<file path="src/rtl/ram_bist_pkg.sv">
// Shared types and constants for the RAM built-in self-test sequencer.
package ram_bist_pkg;

   // Sequencer states
   typedef enum logic [2:0] {
      IDLE  = 3'd0,
      WRITE = 3'd1,
      READ  = 3'd2,
      CHECK = 3'd3,
      DONE  = 3'd4,
      FAIL  = 3'd5
   } state_e;

   // Per-pass XOR masks; callers slice down to their data width
   localparam int unsigned PAT_MAX_W = 64;
   localparam logic [PAT_MAX_W-1:0] PAT_XOR_P0 = '0;
   localparam logic [PAT_MAX_W-1:0] PAT_XOR_P1 = '1;

endpackage

</file>
<file path="src/rtl/ram_bist_ctrl_lock_qual.sv">
// PLL lock qualifier: 2-flop synchronizer followed by a saturating
// stability counter; lock_ok_o asserts once lock has been stable LOCK_WAIT cycles.
module lock_qual #(
   parameter int unsigned LOCK_WAIT = 1024
) (
   input  logic clk,
   input  logic rst_n,
   input  logic locked_i,
   output logic lock_s_o,
   output logic lock_ok_o
);

   localparam int unsigned CNT_W = $clog2(LOCK_WAIT + 1);
   localparam logic [CNT_W-1:0] CNT_MAX = CNT_W'(LOCK_WAIT);

   logic             meta_q;
   logic             sync_q;
   logic [CNT_W-1:0] cnt_q;
   logic [CNT_W-1:0] cnt_d;
   logic             ok_q;
   logic             ok_d;

   // Count while synchronized lock is high, saturate, clear on loss
   always_comb begin
      cnt_d = cnt_q;
      if (!sync_q) begin
         cnt_d = '0;
      end else if (cnt_q != CNT_MAX) begin
         cnt_d = cnt_q + CNT_W'(1);
      end
      ok_d = (cnt_d == CNT_MAX);
   end

   // Synchronizer, counter and registered qualification flag
   always_ff @(posedge clk or negedge rst_n) begin
      if (!rst_n) begin
         meta_q <= 1'b0;
         sync_q <= 1'b0;
         cnt_q  <= '0;
         ok_q   <= 1'b0;
      end else begin
         meta_q <= locked_i;
         sync_q <= meta_q;
         cnt_q  <= cnt_d;
         ok_q   <= ok_d;
      end
   end

   assign lock_s_o  = sync_q;
   assign lock_ok_o = ok_q;

endmodule

</file>
<file path="src/rtl/ram_bist_ctrl.sv">
// RAM BIST sequencer: waits for qualified PLL lock, then runs two
// write/read-back passes (address pattern, then its inverse) and
// reports pass/fail on sticky flags and the status LEDs.
module ram_bist_ctrl
   import ram_bist_pkg::*;
#(
   parameter int unsigned ADDR_W    = 8,
   parameter int unsigned DATA_W    = 8,
   parameter int unsigned LOCK_WAIT = 1024,
   parameter int unsigned HB_W      = 24
) (
   input  logic              clk,
   input  logic              rst_n,
   input  logic              locked,
   input  logic              restart,
   output logic              ram_we,
   output logic [ADDR_W-1:0] ram_addr,
   output logic [DATA_W-1:0] ram_wdata,
   input  logic [DATA_W-1:0] ram_rdata,
   output logic              done,
   output logic              fail,
   output logic [ADDR_W-1:0] fail_addr,
   output logic [7:0]        led_o
);

   state_e            state_q, state_d;
   logic [ADDR_W-1:0] addr_q, addr_d;
   logic              p_q, p_d;
   logic              vld_q, vld_d;
   logic [ADDR_W-1:0] raddr_q, raddr_d;
   logic [ADDR_W-1:0] faddr_q, faddr_d;
   logic              we_q, we_d;
   logic [DATA_W-1:0] wdata_q, wdata_d;
   logic              done_q, done_d;
   logic              fail_q, fail_d;
   logic              busy_q, busy_d;
   logic [HB_W-1:0]   hb_q, hb_d;

   logic              lock_s;
   logic              lock_ok;
   logic              rd_mismatch;
   logic              addr_last;
   logic [ADDR_W-1:0] addr_inc;

   // Expected data for address a in pass p
   function automatic logic [DATA_W-1:0] pat(input logic [ADDR_W-1:0] a, input logic p);
      logic [DATA_W-1:0] mask;
      mask = p ? PAT_XOR_P1[DATA_W-1:0] : PAT_XOR_P0[DATA_W-1:0];
      return DATA_W'(a) ^ mask;
   endfunction

   lock_qual #(
      .LOCK_WAIT (LOCK_WAIT)
   ) u_lock_qual (
      .clk       (clk),
      .rst_n     (rst_n),
      .locked_i  (locked),
      .lock_s_o  (lock_s),
      .lock_ok_o (lock_ok)
   );

   // Next-state, address/pass sequencing, read compare and registered-output decode
   always_comb begin
      state_d   = state_q;
      addr_d    = addr_q;
      p_d       = p_q;
      vld_d     = 1'b0;
      raddr_d   = addr_q;
      faddr_d   = faddr_q;
      hb_d      = hb_q + HB_W'(1);

      addr_inc    = addr_q + ADDR_W'(1);
      addr_last   = (addr_q == {ADDR_W{1'b1}});
      rd_mismatch = vld_q && (ram_rdata != pat(raddr_q, p_q));

      unique case (state_q)
         IDLE: begin
            addr_d = '0;
            p_d    = 1'b0;
            if (lock_ok) begin
               state_d = WRITE;
            end
         end
         WRITE: begin
            if (!lock_s) begin
               state_d = IDLE;
               addr_d  = '0;
               p_d     = 1'b0;
            end else begin
               addr_d = addr_inc;
               if (addr_last) begin
                  state_d = READ;
               end
            end
         end
         READ: begin
            if (!lock_s) begin
               state_d = IDLE;
               addr_d  = '0;
               p_d     = 1'b0;
            end else if (rd_mismatch) begin
               state_d = FAIL;
               faddr_d = raddr_q;
            end else begin
               addr_d = addr_inc;
               vld_d  = 1'b1;
               if (addr_last) begin
                  state_d = CHECK;
               end
            end
         end
         CHECK: begin
            if (!lock_s) begin
               state_d = IDLE;
               addr_d  = '0;
               p_d     = 1'b0;
            end else if (rd_mismatch) begin
               state_d = FAIL;
               faddr_d = raddr_q;
            end else if (!p_q) begin
               state_d = WRITE;
               addr_d  = '0;
               p_d     = 1'b1;
            end else begin
               state_d = DONE;
            end
         end
         DONE, FAIL: begin
            if (restart) begin
               state_d = IDLE;
               addr_d  = '0;
               p_d     = 1'b0;
               faddr_d = '0;
            end
         end
         default: begin
            state_d = IDLE;
         end
      endcase

      we_d    = (state_d == WRITE);
      wdata_d = we_d ? pat(addr_d, p_d) : '0;
      done_d  = (state_d == DONE);
      fail_d  = (state_d == FAIL);
      busy_d  = (state_d == WRITE) || (state_d == READ) || (state_d == CHECK);
   end

   // State and output registers
   always_ff @(posedge clk or negedge rst_n) begin
      if (!rst_n) begin
         state_q <= IDLE;
         addr_q  <= '0;
         p_q     <= 1'b0;
         vld_q   <= 1'b0;
         raddr_q <= '0;
         faddr_q <= '0;
         we_q    <= 1'b0;
         wdata_q <= '0;
         done_q  <= 1'b0;
         fail_q  <= 1'b0;
         busy_q  <= 1'b0;
         hb_q    <= '0;
      end else begin
         state_q <= state_d;
         addr_q  <= addr_d;
         p_q     <= p_d;
         vld_q   <= vld_d;
         raddr_q <= raddr_d;
         faddr_q <= faddr_d;
         we_q    <= we_d;
         wdata_q <= wdata_d;
         done_q  <= done_d;
         fail_q  <= fail_d;
         busy_q  <= busy_d;
         hb_q    <= hb_d;
      end
   end

   assign ram_we    = we_q;
   assign ram_addr  = addr_q;
   assign ram_wdata = wdata_q;
   assign done      = done_q;
   assign fail      = fail_q;
   assign fail_addr = faddr_q;
   assign led_o     = {hb_q[HB_W-1], hb_q[HB_W-2], 1'b0, p_q, fail_q, done_q, busy_q, lock_ok};

endmodule

</file>
<file path="config.mk">
export PLATFORM = asap7
export DESIGN_NAME = ram_bist_ctrl
export DESIGN_NICKNAME = d
export VERILOG_FILES = /design/src/rtl/ram_bist_pkg.sv /design/src/rtl/ram_bist_ctrl_lock_qual.sv /design/src/rtl/ram_bist_ctrl.sv
export SDC_FILE = /design/constraint.sdc
export NUM_CORES = 1
export LEC_CHECK = 0
export BUFFER_PORTS_ARGS = -buffer_cell BUFx2_ASAP7_75t_R
export CAP_MARGIN = 20
export CORE_UTILIZATION = 60
export CORNER = TC
export CTS_CLUSTER_SIZE = 12
export DETAILED_ROUTE_END_ITERATION = 8
export PLACE_DENSITY = 0.88
export RECOVER_POWER = 100
export SLEW_MARGIN = 20
export SYNTH_ARGS = -nofsm -noshare
export SYNTH_HDL_FRONTEND = slang
export SYNTH_SLANG_ARGS = --single-unit
</file>
<file path="constraint.sdc">
# times in ps, capacitances in fF
create_clock -name clk -period 1000 [get_ports clk]
set_clock_uncertainty 20 [all_clocks]
set_input_delay 200 -clock clk [delete_from_list [all_inputs] [get_ports clk]]
set_output_delay 200 -clock clk [all_outputs]
set_load 2 [all_outputs]
</file>
======== After elaboration in Yosys (flattened, before gate mapping) ========
Index checks and enable logic that the tools add are counted.
storage, ports and cells
  output and inout port bits .............. 35
  logic and storage cells ................. 83
  bits in registers ....................... 79
operators by class
  equality and inequality tests ........... 17
  mux-type cells .......................... 36
  $add $sub $neg .......................... 3
  bitwise logic cells ..................... 2
  reduce and logical (&&, ||, !) cells .... 9
operators with widths
  operator               count
  $mux 8                 13
  $pmux 8 s5             1
  $mux 3                 10
  $add 24x1->24 const B  1
  $mux 11                2
  $pmux 8 s2             1
  $xor 8x8->8            2
  $pmux 3 s5             1
  $eq 3x2->1 const B     4
  $eq 3x3->1 const B     4
  $add 11x1->11 const B  1
  $eq 11x11->1 const B   1
  $ne 11x11->1 const B   1
  $add 8x1->8 const B    1
  $eq 8x8->1 const B     1
  $ne 8x8->1             1
  $mux 1                 7
  $eq 3x1->1 const B     2
  $reduce_or 2->1        3
  $ne 2x1->1 const B     2
  $pmux 1 s4             1
  $reduce_and 4->1       1
  $logic_not 3->1        1
  $logic_or 1x1->1       2
  other kinds (3)        3

======== Longest topological paths before layout ========
Gate-level depths: netlist (run 1).
  depth after elaboration ................. 10
  depth in mapped cells ................... 10

======== By module ========
A second synthesis (run 1) with hierarchy kept.
unflattened totals
  cell total of the unflattened synthesis .. 395
  area total of the unflattened synthesis .. 59.880 um^2
by module, submodules not included
  module         area each (um^2)  times used  cells an instance
  ram_bist_ctrl  49.791            1           330
  lock_qual      10.089            1           65

======== Least setup slack after synthesis (run 1) ========
No wires, ideal clock.
  path type ............................... input to register
  start point ............................. input port ram_rdata[1]
  end point ............................... register wdata_q[2], in the netlist ram_wdata[2]
  data arrival time ....................... 485.0 ps
  buffers on the path ..................... 1
  library setup time ...................... 18.8 ps
  stages on the path ...................... 9
  slack ................................... 476.2 ps
  cells stage by stage .................... XNOR2x2 -> OR5x1 -> AO221x1 -> AND2x2 -> OA21x2 -> INVx1 -> BUFx2 -> AND3x1 -> OA21x2
on the way
  longest elaborated chain between the ends .. 8
  elaborated cells between the ends (all ways) .. 19
  classes of those cells .................. 2 x eq/ne; 15 x mux; 1 x bitwise; 1 x reduce/logical
RTL lines
  item                    line                  text
  start: declaration      ram_bist_ctrl.sv:19   input logic [DATA_W-1:0] ram_rdata,
  $ne 8x8->1              ram_bist_ctrl.sv:74   rd_mismatch = vld_q && (ram_rdata != pat(raddr_q, p_q));
  $logic_and 1x1->1       ram_bist_ctrl.sv:74
  $mux 1                  ram_bist_ctrl.sv:117  end else if (rd_mismatch) begin
  $mux 1                  ram_bist_ctrl.sv:113  if (!lock_s) begin
  $pmux 1 s4              ram_bist_ctrl.sv:76   unique case (state_q)
  net p_d                 ram_bist_ctrl.sv:28   logic p_q, p_d;
  $mux 8                  ram_bist_ctrl.sv:48   mask = p ? PAT_XOR_P1[DATA_W-1:0] : PAT_XOR_P0[DATA_W-1:0];
  $xor 8x8->8             ram_bist_ctrl.sv:49   return DATA_W'(a) ^ mask;
  $mux 8                  ram_bist_ctrl.sv:142  wdata_d = we_d ? pat(addr_d, p_d) : '0;
  net wdata_d[2]          ram_bist_ctrl.sv:33   logic [DATA_W-1:0] wdata_q, wdata_d;
  end signal: assignment  ram_bist_ctrl.sv:171  wdata_q <= wdata_d;
  end: declaration        ram_bist_ctrl.sv:33
The timed path passes the listed nets, and every way through them passes these cells.
A chain may end at the register's enable or synchronous reset.

======== Worst setup path after layout (run 1) ========
  start point ............................. input port ram_rdata[1]
  end point ............................... register wdata_q[0], in the netlist ram_wdata[0]
on the way
  longest elaborated chain between the ends .. 8
  elaborated cells between the ends (all ways) .. 19
  classes of those cells .................. 2 x eq/ne; 15 x mux; 1 x bitwise; 1 x reduce/logical
RTL lines
  item                 line
  $ne 8x8->1 *         ram_bist_ctrl.sv:74
  $logic_and 1x1->1 *  ram_bist_ctrl.sv:74
  $mux 1               ram_bist_ctrl.sv:117
  $mux 1               ram_bist_ctrl.sv:113
  $pmux 1 s4           ram_bist_ctrl.sv:76
  $mux 8               ram_bist_ctrl.sv:48
  $xor 8x8->8          ram_bist_ctrl.sv:49
  $mux 8 *             ram_bist_ctrl.sv:142
  net wdata_d[0]       ram_bist_ctrl.sv:33
The timed path passes the listed nets; every way through them passes the cells marked *.

==> results.json, run 1 <==
{
  "end_of_flow_core_utilization_pct": 70.6,
  "grt_pass1_vias": 3542,
  "rsz0062_at_grt": "false",
  "clock_tree_from_tritoncts": "done",
  "number_of_drc_violations_after_detailed_routing": 0,
  "instances_no_fill": 562,
  "chipWidth_um": 11.9,
  "setup-tns-final_ps": 0,
  "routedWlPerCell_um": 1.71,
  "drt_first_iter_violations": 124,
  "placedInstanceArea_um2": 66.5,
  "clkLatencyLatePin_ps": 67,
  "fin_total_pwr_mw": 0.110,
  "worst_hold_path_type": "flop to flop",
  "critical_path.endpoint_type": "flop",
  "portBuffers": 45,
  "worst_setup_path_start_kind": "input pin",
  "ioPinCount": 47,
  "timing.slew.headroom_pct": 50.0,
  "final-hold-violation-count": 0,
  "wl_um": 961,
  "fp-row-count": 36,
  "clock-sinks": 79,
  "place_inst": 545,
  "required_ps": 1029,
  "cts_resized": 0,
  "outcome": "complete, no violations",
  "critPathMaxFanout": 13,
  "netSwitchingFraction_pct": 35.4,
  "vias": 3726,
  "avgSynthCellArea_um2": 0.161,
  "finalWorstPathRequiredPeriod_ps": 500,
  "gp_routability_congestion": 0.615,
  "clkPwrFrac_pct": 40.7,
  "cts_post_setup_buffers_inserted": 0,
  "dp_hpwl_um": 718,
  "reg2reg_depth": 7,
  "grt_most_used_layer": "M2",
  "final_design_area_no_fill_um2": 67.8,
  "worst_setup_hold_path_clk_slew_ps": 36,
  "seq_power_share_pct": 51.1,
  "antenna-diode-count": 0,
  "worst_ep_arrival_time_ps": 529,
  "global_route.usage.total_pct": 8.71,
  "report.final.setup_viol": 0,
  "synthDominantAreaCellType": "DFFASRHQNx1",
  "fmax_mhz": 2000,
  "rrSetupSlack_ps": 532,
  "max_cap_viol_count": 0,
  "critical_path_buf_inv_count": 2,
  "first_pass_grt_wire_length_um": 1590,
  "worst-slew-pin-transition_ps": 160,
  "synth_top_area_share_pct": 50.8,
  "placeableCoreArea_um2": 96.1,
  "grt_overflow_total": 0,
  "netlist_top_cells_area": "DFFASRHQNx1 51%, XOR2x2 6.3%, OAI21x1 4.0%",
  "p_r_area_growth_vs_syn_pct": 15.0,
  "ir_worst_vdd_v": 0.000855,
  "syn_area_um2": 58.9,
  "clockBufferDepth": 2,
  "worst_path_largest_cell_delay_ps": 56,
  "worst_r2r_startpoint": "hb_q[0]",
  "start_util_pct": 61.3,
  "fin_crit_sh_pct": 50.0,
  "worst_path_max_delay_cell": "INVx1",
  "timing_max_transition_violations_final": 0,
  "layout-drive-gt1-share_pct": 30.0,
  "share_comb_of_total_power_pct": 8.2,
  "total_cts_buffers": 9,
  "synth_common_cells": "79 x DFFASRHQNx1, 47 x INVx1, 25 x OR3x1, 23 x XOR2x2, 20 x OAI21x1",
  "setup.worst_path.end": "ram_wdata[0]",
  "post-synth-top-count-cell": "DFFASRHQNx1",
  "cts.hold.buffers_added": 0,
  "critical_setup_path_class": "input pin to flop",
  "worst_setup_path_startpoint": "ram_rdata[1]",
  "synth-seq-cells": 79,
  "crit_path_max_delay_family": "simple AND/OR/NAND/NOR gates",
  "worstPathCellList": "BUFx2 -> XNOR2x2 -> OR5x1 -> AO221x1 -> AND2x2 -> OA21x2 -> INVx1 -> XNOR2x2 -> AND2x2",
  "drtPass1Iterations": 4,
  "p_leak_nw": 49.0,
  "fp.dieH_um": 11.9,
  "global_route.usage.m3_pct": 18.5,
  "layout.filler_cells": 471,
  "power.switching_mw": 0.0390,
  "synth_async_sr_flop_share_pct": 100,
  "post_synth_num_cell_types": 32,
  "ant_nets": 0,
  "via_to_cell_ratio": 6.63,
  "clk_root_buffer_cell": "BUFx2",
  "grt_max_degree": 80,
  "ctsHtreeMaxLevel": 3,
  "p_int_mw": 0.0709,
  "fin_nets": 498,
  "synth.yosys.seq_area_share_pct": 50.8,
  "critical_path.reg2reg.endpoint": "hb_q[23]",
  "global_route.usage.m2_pct": 18.5,
  "yosys_warnings": 1,
  "cellPowerDensity_nw_per_um2": 1620,
  "gr-usage-m4_pct": 2.49,
  "die_area_um2": 142,
  "yosys_most_used_dff": "DFFASRHQNx1",
  "worstSetupPathDepth": 9,
  "netlist_instances": 367
}
## layer usage
metal,vias up,routed length (um),part of all wire [%]
M1,1383,-,-
M2,2039,302,31
M3,261,522,54
M4,43,99,10
M5,0,36,3.7
M6,0,0,0
M7,-,0,0
## cell usage in the layout, fill, tap and decap left out, drive strengths merged, types with 14 or more instances in the layout
cell type,synthesis,layout
AND3,14,14
XOR2,23,23
BUF,18,58
NAND2,15,15
OAI21,20,20
AND2,19,19
TIEHI,1,79
OR3,25,25
DFFASRHQN,79,79
INV,47,52
XNOR2,14,14
## sequential cells by signal (all words and copies together) (netlist names)
| register | count |
|---|---|
| busy_q | 1 |
| done | 1 |
| fail | 1 |
| fail_addr | 8 |
| hb_q | 24 |
| p_q | 1 |
| raddr_q | 8 |
| ram_addr | 8 |
| ram_wdata | 8 |
| ram_we | 1 |
| state_q | 3 |
| u_lock_qual.cnt_q | 11 |
| u_lock_qual.lock_ok_o | 1 |
| u_lock_qual.lock_s_o | 1 |
| u_lock_qual.meta_q | 1 |
| vld_q | 1 |
## stage by stage
step / hold WS [ps] / worst slack, ps
finish: 26.7 / 500
global route: 27.8 / 501
CTS: 26.8 / 503
detailed placement: 29.0 / 435
global placement: 27.1 / 439
floorplan: 26.6 / 476
## cells by family after synthesis
group	share of synthesized area, %
buffers and inverters	5.72
flip-flops	50.8
other	0.148
AND/OR/NAND/NOR	17.0
AO/OA/AOI/OAI	16.2
XOR/XNOR	10.1
## power groups by stage
stage / clock network [mW] / logic [mW] / registers (mW)
floorplan: 0 / 0.00593 / 0.0580
global placement: 0 / 0.00862 / 0.0583
detailed placement: 0 / 0.00877 / 0.0583
CTS: 0.0453 / 0.00880 / 0.0561
global route: 0.0486 / 0.00963 / 0.0561
finish: 0.0448 / 0.00903 / 0.0561
## worst register-to-register path: cells and delay by family (launching register included)
| kind | cells | stage delay, ps |
|---|---|---|
| simple gates | 6 | 335 |
| flops | 1 | 83 |
| xor+xnor | 1 | 14 |
## worst min path at each step
stage,from,cells after the start,to
CTS,u_lock_qual.meta_q,1,u_lock_qual.lock_s_o
floorplan,u_lock_qual.meta_q,1,u_lock_qual.lock_s_o
finish,u_lock_qual.meta_q,1,u_lock_qual.lock_s_o
detailed placement,u_lock_qual.meta_q,1,u_lock_qual.lock_s_o
global placement,u_lock_qual.meta_q,1,u_lock_qual.lock_s_o
global route,u_lock_qual.meta_q,1,u_lock_qual.lock_s_o
## area by class of cell
class                           count  area [um2]  area share (%)
Sequential cell                    79        29.9            44.2
Multi-Input combinational cell    221        25.5            37.7
Clock inverter                      5       0.423           0.624
Timing Repair Buffer               48        3.50            5.16
Inverter                           47        2.06            3.03
Clock buffer                       10       0.729            1.08
Tap cell                           72        2.10            3.10
Tie cell                           80        3.50            5.16
No activity file was read; power rests on OpenSTA's default activity.
==> run 2: changes to the inputs <==
Settings changed: CORE_UTILIZATION 60 to 59, PLACE_DENSITY 0.88 to 0.86.
Clock period 1000 ps to 520 ps, I/O delays scaled along.
==> run 2 against run 1 <==
Register-to-register slack got worse by 470 ps; sequential power rose by 93%; die area rose by 1.4%; flip-flop and latch count did not move.
==> results.json, run 2 (synthesized netlist as in run 1, its figures left out) <==
{
  "outcome": "complete, no violations",
  "share_comb_of_total_power_pct": 7.8,
  "power.switching_mw": 0.0703,
  "crit_path_max_delay_family": "simple AND/OR/NAND/NOR gates",
  "global_route.usage.total_pct": 8.16,
  "clock_tree_from_tritoncts": "done",
  "place_worst_setup_slack_ps": 50.2,
  "largest-register": "hb_q",
  "finalWorstPathRequiredPeriod_ps": 462,
  "drt_first_iter_violations": 133,
  "netSwitchingFraction_pct": 31.7,
  "p_leak_nw": 49.3,
  "grt_max_degree": 80,
  "largest_register_ffs": 24,
  "cts.hold.buffers_added": 0,
  "timing.slew.headroom_pct": 48.4,
  "portBuffers": 45,
  "worst_path_largest_cell_delay_ps": 81,
  "worst_setup_path_start_kind": "flop",
  "critical_path.endpoint_type": "flop",
  "critical_path_buf_inv_count": 0,
  "wl_um": 938,
  "max_cap_viol_count": 0,
  "ir_worst_vdd_v": 0.00119,
  "worst_setup_hold_path_clk_slew_ps": 33,
  "via_to_cell_ratio": 6.62,
  "start_util_pct": 61.0,
  "placeableCoreArea_um2": 96.6,
  "final_design_area_no_fill_um2": 68.0,
  "worst_hold_path_type": "input pin to flop",
  "worstPathCellList": "OR5x1 -> OR4x1 -> OR4x1 -> OR3x1 -> OR4x1 -> OR4x1 -> XNOR2x1",
  "grt_overflow_total": 0,
  "worst_path_max_delay_cell": "DFFASRHQNx1",
  "worst_path_setup_slack_after_routing_ps": 57.7,
  "clkLatencyLatePin_ps": 66,
  "ioPinCount": 47,
  "startpoint_of_the_worst_hold_path": "locked",
  "fin_nets": 498,
  "worst_r2r_startpoint": "hb_q[0]",
  "timing_max_transition_violations_final": 0,
  "most-common-layout-cells": "79 x DFFASRHQNx1, 79 x TIEHIx1, 59 x BUFx2",
  "worst_ep_arrival_time_ps": 489,
  "cellPowerDensity_nw_per_um2": 3260,
  "seq_power_share_pct": 48.7,
  "clk_root_buffer_cell": "BUFx2",
  "final-hold-violation-count": 0,
  "required_ps": 547,
  "worst_setup_path_startpoint": "hb_q[0]",
  "ctsHtreeMaxLevel": 3,
  "chipWidth_um": 12.0,
  "critPathMaxFanout": 6,
  "clkPwrFrac_pct": 43.5,
  "cp_common_cell": "OR4x1",
  "worst-slew-pin-transition_ps": 165,
  "gp_routability_congestion": 0.593,
  "fp-row-count": 36,
  "clockBufferDepth": 2,
  "critical_setup_path_class": "flop to flop",
  "grt_pass1_vias": 3438,
  "p_r_area_growth_vs_syn_pct": 15.4,
  "fin_total_pwr_mw": 0.222,
  "ant_nets": 0,
  "setup-tns-final_ps": 0,
  "rsz0062_at_grt": "false",
  "dp_hpwl_um": 705,
  "routedWlPerCell_um": 1.67,
  "cts_resized": 0,
  "placedInstanceArea_um2": 66.5,
  "top_regs": "hb_q x24, u_lock_qual.cnt_q x11",
  "total_cts_buffers": 9,
  "fin_crit_sh_pct": 88.9,
  "vias": 3723,
  "report.final.setup_viol": 0,
  "layout-drive-gt1-share_pct": 30.0,
  "drtPass1Iterations": 4,
  "clock-sinks": 79,
  "die_area_um2": 144,
  "number_of_drc_violations_after_detailed_routing": 0,
  "cts_post_setup_buffers_inserted": 0,
  "p_int_mw": 0.151,
  "first_pass_grt_wire_length_um": 1580,
  "antenna-diode-count": 0,
  "fmax_mhz": 2160,
  "fp.dieH_um": 12.0
}
run 2: cell types whose count changed in the layout (fill, tap and decap cells not counted):
cell    change
BUFx10      +2
INVx4       -1
BUFx2       +1
INVx3       -1
INVx5       -1
run 2: layout make-up:
| class | instances | area [um2] |
|---|---|---|
| multi-input cells | 221 | 25.5 |
| clock buffers | 13 | 1.21 |
| clock inverters | 2 | 0.160 |
| fillers | 481 | 28.6 |
| tie cells | 80 | 3.50 |
| repair buffers | 48 | 3.50 |
| flip-flops and latches | 79 | 29.9 |
| well taps | 72 | 2.10 |
| inverters | 47 | 2.06 |
run 2: power by group through the flow:
stage	registers, mW	clock network, mW	logic [mW]
floorplan	0.112	0	0.0114
global placement	0.112	0	0.0166
detailed placement	0.112	0	0.0167
CTS	0.108	0.0977	0.0167
global route	0.108	0.104	0.0183
finish	0.108	0.0965	0.0172
run 2: path summary, 6_finish.rpt:
check / slack, ps / end / cells after the start
min in group asynchronous: 35 / hb_q[12] / 2
max reg2reg: 58 / hb_q[23] / 7
min reg2reg: 23 / u_lock_qual.lock_s_o / 1
max: 58 / hb_q[23] / 7
max in group asynchronous: 232 / u_lock_qual.cnt_q[6] / 4
min: 17 / u_lock_qual.meta_q / 1
run 2: metal layers:
layer	routed length (um)	track usage, %	up-vias
M2	325	18.4	2070
M7	0	0	-
M6	0	0	0
M5	33	2.95	0
M1	-	-	1382
M4	85	2.06	44
M3	493	16.6	227
run 2: metrics by stage:
stage          util, %  hold slack (ps)  std cells
3_5_place_dp      68.8             28.9        545
2_1_floorplan        -             26.6        445
4_1_cts           70.3             14.1        560
6_report          70.4             16.5        562
3_3_place_gp      68.8             26.9        545
5_1_grt           70.4             10.5        562
==> run 3: changes to the inputs <==
Settings changed: ABC_AREA from default to 1, CORE_UTILIZATION 59 to 60, PLACE_DENSITY 0.86 to 0.87.
==> run 3 against run 2 <==
Hold slack worse by 7.4 ps; register-to-register slack hardly changed; sequential power hardly changed; final cell count up 16%; synthesized cell count is 21% higher; clock power rose by 9.8%; utilization about the same; flip-flop and latch count unchanged; power rose by 7.0%; routed wire length increased by 7.2%; via count is 6.1% higher; setup slack improved by 0.89 ps.
==> results.json, run 3 <==
{
  "outcome": "complete, no violations",
  "largest_register_ffs": 24,
  "largest-register": "hb_q",
  "clock_tree_from_tritoncts": "done",
  "clockBufferDepth": 2,
  "grt_max_degree": 45,
  "first_pass_grt_wire_length_um": 1670,
  "drt_first_iter_violations": 85,
  "place_worst_setup_slack_ps": 84.6,
  "synth_async_sr_flop_share_pct": 100,
  "drtPass1Iterations": 3,
  "final_design_area_no_fill_um2": 75.6,
  "wl_um": 1010,
  "synth_common_cells": "79 x DFFASRHQNx1, 67 x INVx1, 62 x NAND2x1, 40 x NOR2x1, 31 x XOR2x2",
  "instances_no_fill": 650,
  "avgSynthCellArea_um2": 0.149,
  "wl_m2_um": 354,
  "top_regs": "hb_q x24, u_lock_qual.cnt_q x11",
  "timing.slew.headroom_pct": 37.3,
  "clock-sinks": 79,
  "finalWorstPathRequiredPeriod_ps": 461,
  "p_r_area_growth_vs_syn_pct": 14.1,
  "cts.hold.buffers_added": 0,
  "worst_setup_path_start_kind": "flop",
  "synth.yosys.seq_area_share_pct": 45.2,
  "grt_overflow_total": 0,
  "gp_routability_congestion": 0.549,
  "worst_path_max_delay_cell": "DFFASRHQNx1",
  "ioPinCount": 47,
  "worst-slew-pin-transition_ps": 201,
  "number_of_drc_violations_after_detailed_routing": 0,
  "m4WireLength_um": 82,
  "fmax_mhz": 2170,
  "critPathMaxFanout": 9,
  "clk_root_buffer_cell": "BUFx2",
  "ctsHtreeMaxLevel": 3,
  "critical_setup_path_class": "flop to flop",
  "chipWidth_um": 12.5,
  "die_area_um2": 156,
  "fp-row-count": 38,
  "layout-drive-gt1-share_pct": 23.2,
  "fin_nets": 582,
  "cts_resized": 0,
  "report.final.setup_viol": 0,
  "end_of_flow_core_utilization_pct": 70.3,
  "most-common-layout-cells": "79 x DFFASRHQNx1, 79 x TIEHIx1, 73 x INVx1",
  "cellPowerDensity_nw_per_um2": 3140,
  "grt_pass1_vias": 3817,
  "worstPathCellList": "BUFx2 -> INVx5 -> NAND3x1 -> NAND2x2 -> NAND2x1 -> OAI21x1 -> AOI21x1 -> BUFx2 -> INVx1 -> NOR2x1 -> NOR3x1",
  "fin_total_pwr_mw": 0.237,
  "global_route.usage.total_pct": 8.31,
  "routedWlPerCell_um": 1.55,
  "cts_post_setup_buffers_inserted": 0,
  "yosys_warnings": 1,
  "post-synth-top-count-cell": "DFFASRHQNx1",
  "synthDominantAreaCellType": "DFFASRHQNx1",
  "start_util_pct": 61.6,
  "synth_top_area_share_pct": 45.2,
  "required_ps": 546,
  "dp_hpwl_um": 776,
  "final-hold-violation-count": 0,
  "antenna-diode-count": 0,
  "post_synth_num_cell_types": 36,
  "worst_path_largest_cell_delay_ps": 101,
  "worst_setup_hold_path_clk_slew_ps": 39,
  "ant_nets": 0,
  "yosys_most_used_dff": "DFFASRHQNx1",
  "timing_max_transition_violations_final": 0,
  "critical_path.endpoint_type": "flop",
  "total_cts_buffers": 9,
  "portBuffers": 45,
  "ir_worst_vdd_v": 0.00154,
  "syn_area_um2": 66.3,
  "rsz0062_at_grt": "false",
  "worst_path_setup_slack_after_routing_ps": 58.6,
  "place_inst": 635,
  "netlist_instances": 445,
  "placedInstanceArea_um2": 74.4,
  "setup-tns-final_ps": 0,
  "vias": 3949,
  "fp.dieH_um": 12.5,
  "via_to_cell_ratio": 6.08,
  "cp_common_cell": "BUFx2",
  "dr_wl_m3_um": 528,
  "worst_hold_path_type": "input pin to flop",
  "fin_crit_sh_pct": 88.7,
  "max_cap_viol_count": 0,
  "p_leak_nw": 51.9,
  "worst_ep_arrival_time_ps": 488,
  "synth-seq-cells": 79,
  "placeableCoreArea_um2": 107,
  "hold_ws_ps": 9.17,
  "netlist_top_cells_area": "DFFASRHQNx1 45%, NAND2x1 8.2%, XOR2x2 7.5%",
  "clkLatencyLatePin_ps": 68
}
## run 3: critical path, delay by kind of cell, from the launching register on
kind	cells	cell delay, ps
DFF	1	101
buffers and inverters	4	174
and+or+nand+nor	5	89
AOI/OAI and AO/OA	2	53
## run 3: final cells by class
class,instances,area (um2)
Tap cell,76,2.22
Clock buffer,13,1.39
Multi-Input combinational cell,276,31.5
Sequential cell,79,29.9
Clock inverter,2,0.146
Timing Repair Buffer,48,3.50
Fill cell,526,31.9
Inverter,76,3.41
Tie cell,80,3.50
## run 3: kinds of logic (layout without fill, tap and decap cells)
| group | count (synthesis) | in the layout | synth area share, % |
|---|---|---|---|
| other cells | 2 | 80 | 0.132 |
| compound gates | 52 | 52 | 8.74 |
| buf+inv | 88 | 139 | 7.00 |
| flops | 79 | 79 | 45.2 |
| simple gates | 177 | 177 | 27.4 |
| xor+xnor | 47 | 47 | 11.5 |
## run 3: worst paths after layout
kind	from	cells after the start	end	slack, ps
setup / recovery	p_q	11	ram_wdata[1]	59
hold / removal	locked	1	u_lock_qual.meta_q	9
setup reg to reg	p_q	11	ram_wdata[1]	59
hold reg to reg	u_lock_qual.meta_q	1	u_lock_qual.lock_s_o	25
max in group asynchronous	rst_n	2	fail_addr[6]	272
min in group asynchronous	rst_n	1	hb_q[22]	47
## run 3: routing by layer
metal | part of all wire (%) | track usage, %
M7 | 0 | 0
M2 | 35 | 17.9
M3 | 52 | 17.5
M4 | 8.2 | 2.32
M5 | 4.0 | 3.10
M6 | 0 | 0
## run 3: report_power, final
part           switching (mW)  internal, mW
clock                  0.0597        0.0461
sequential            0.00101         0.106
combinational          0.0161       0.00846
total                  0.0768         0.161
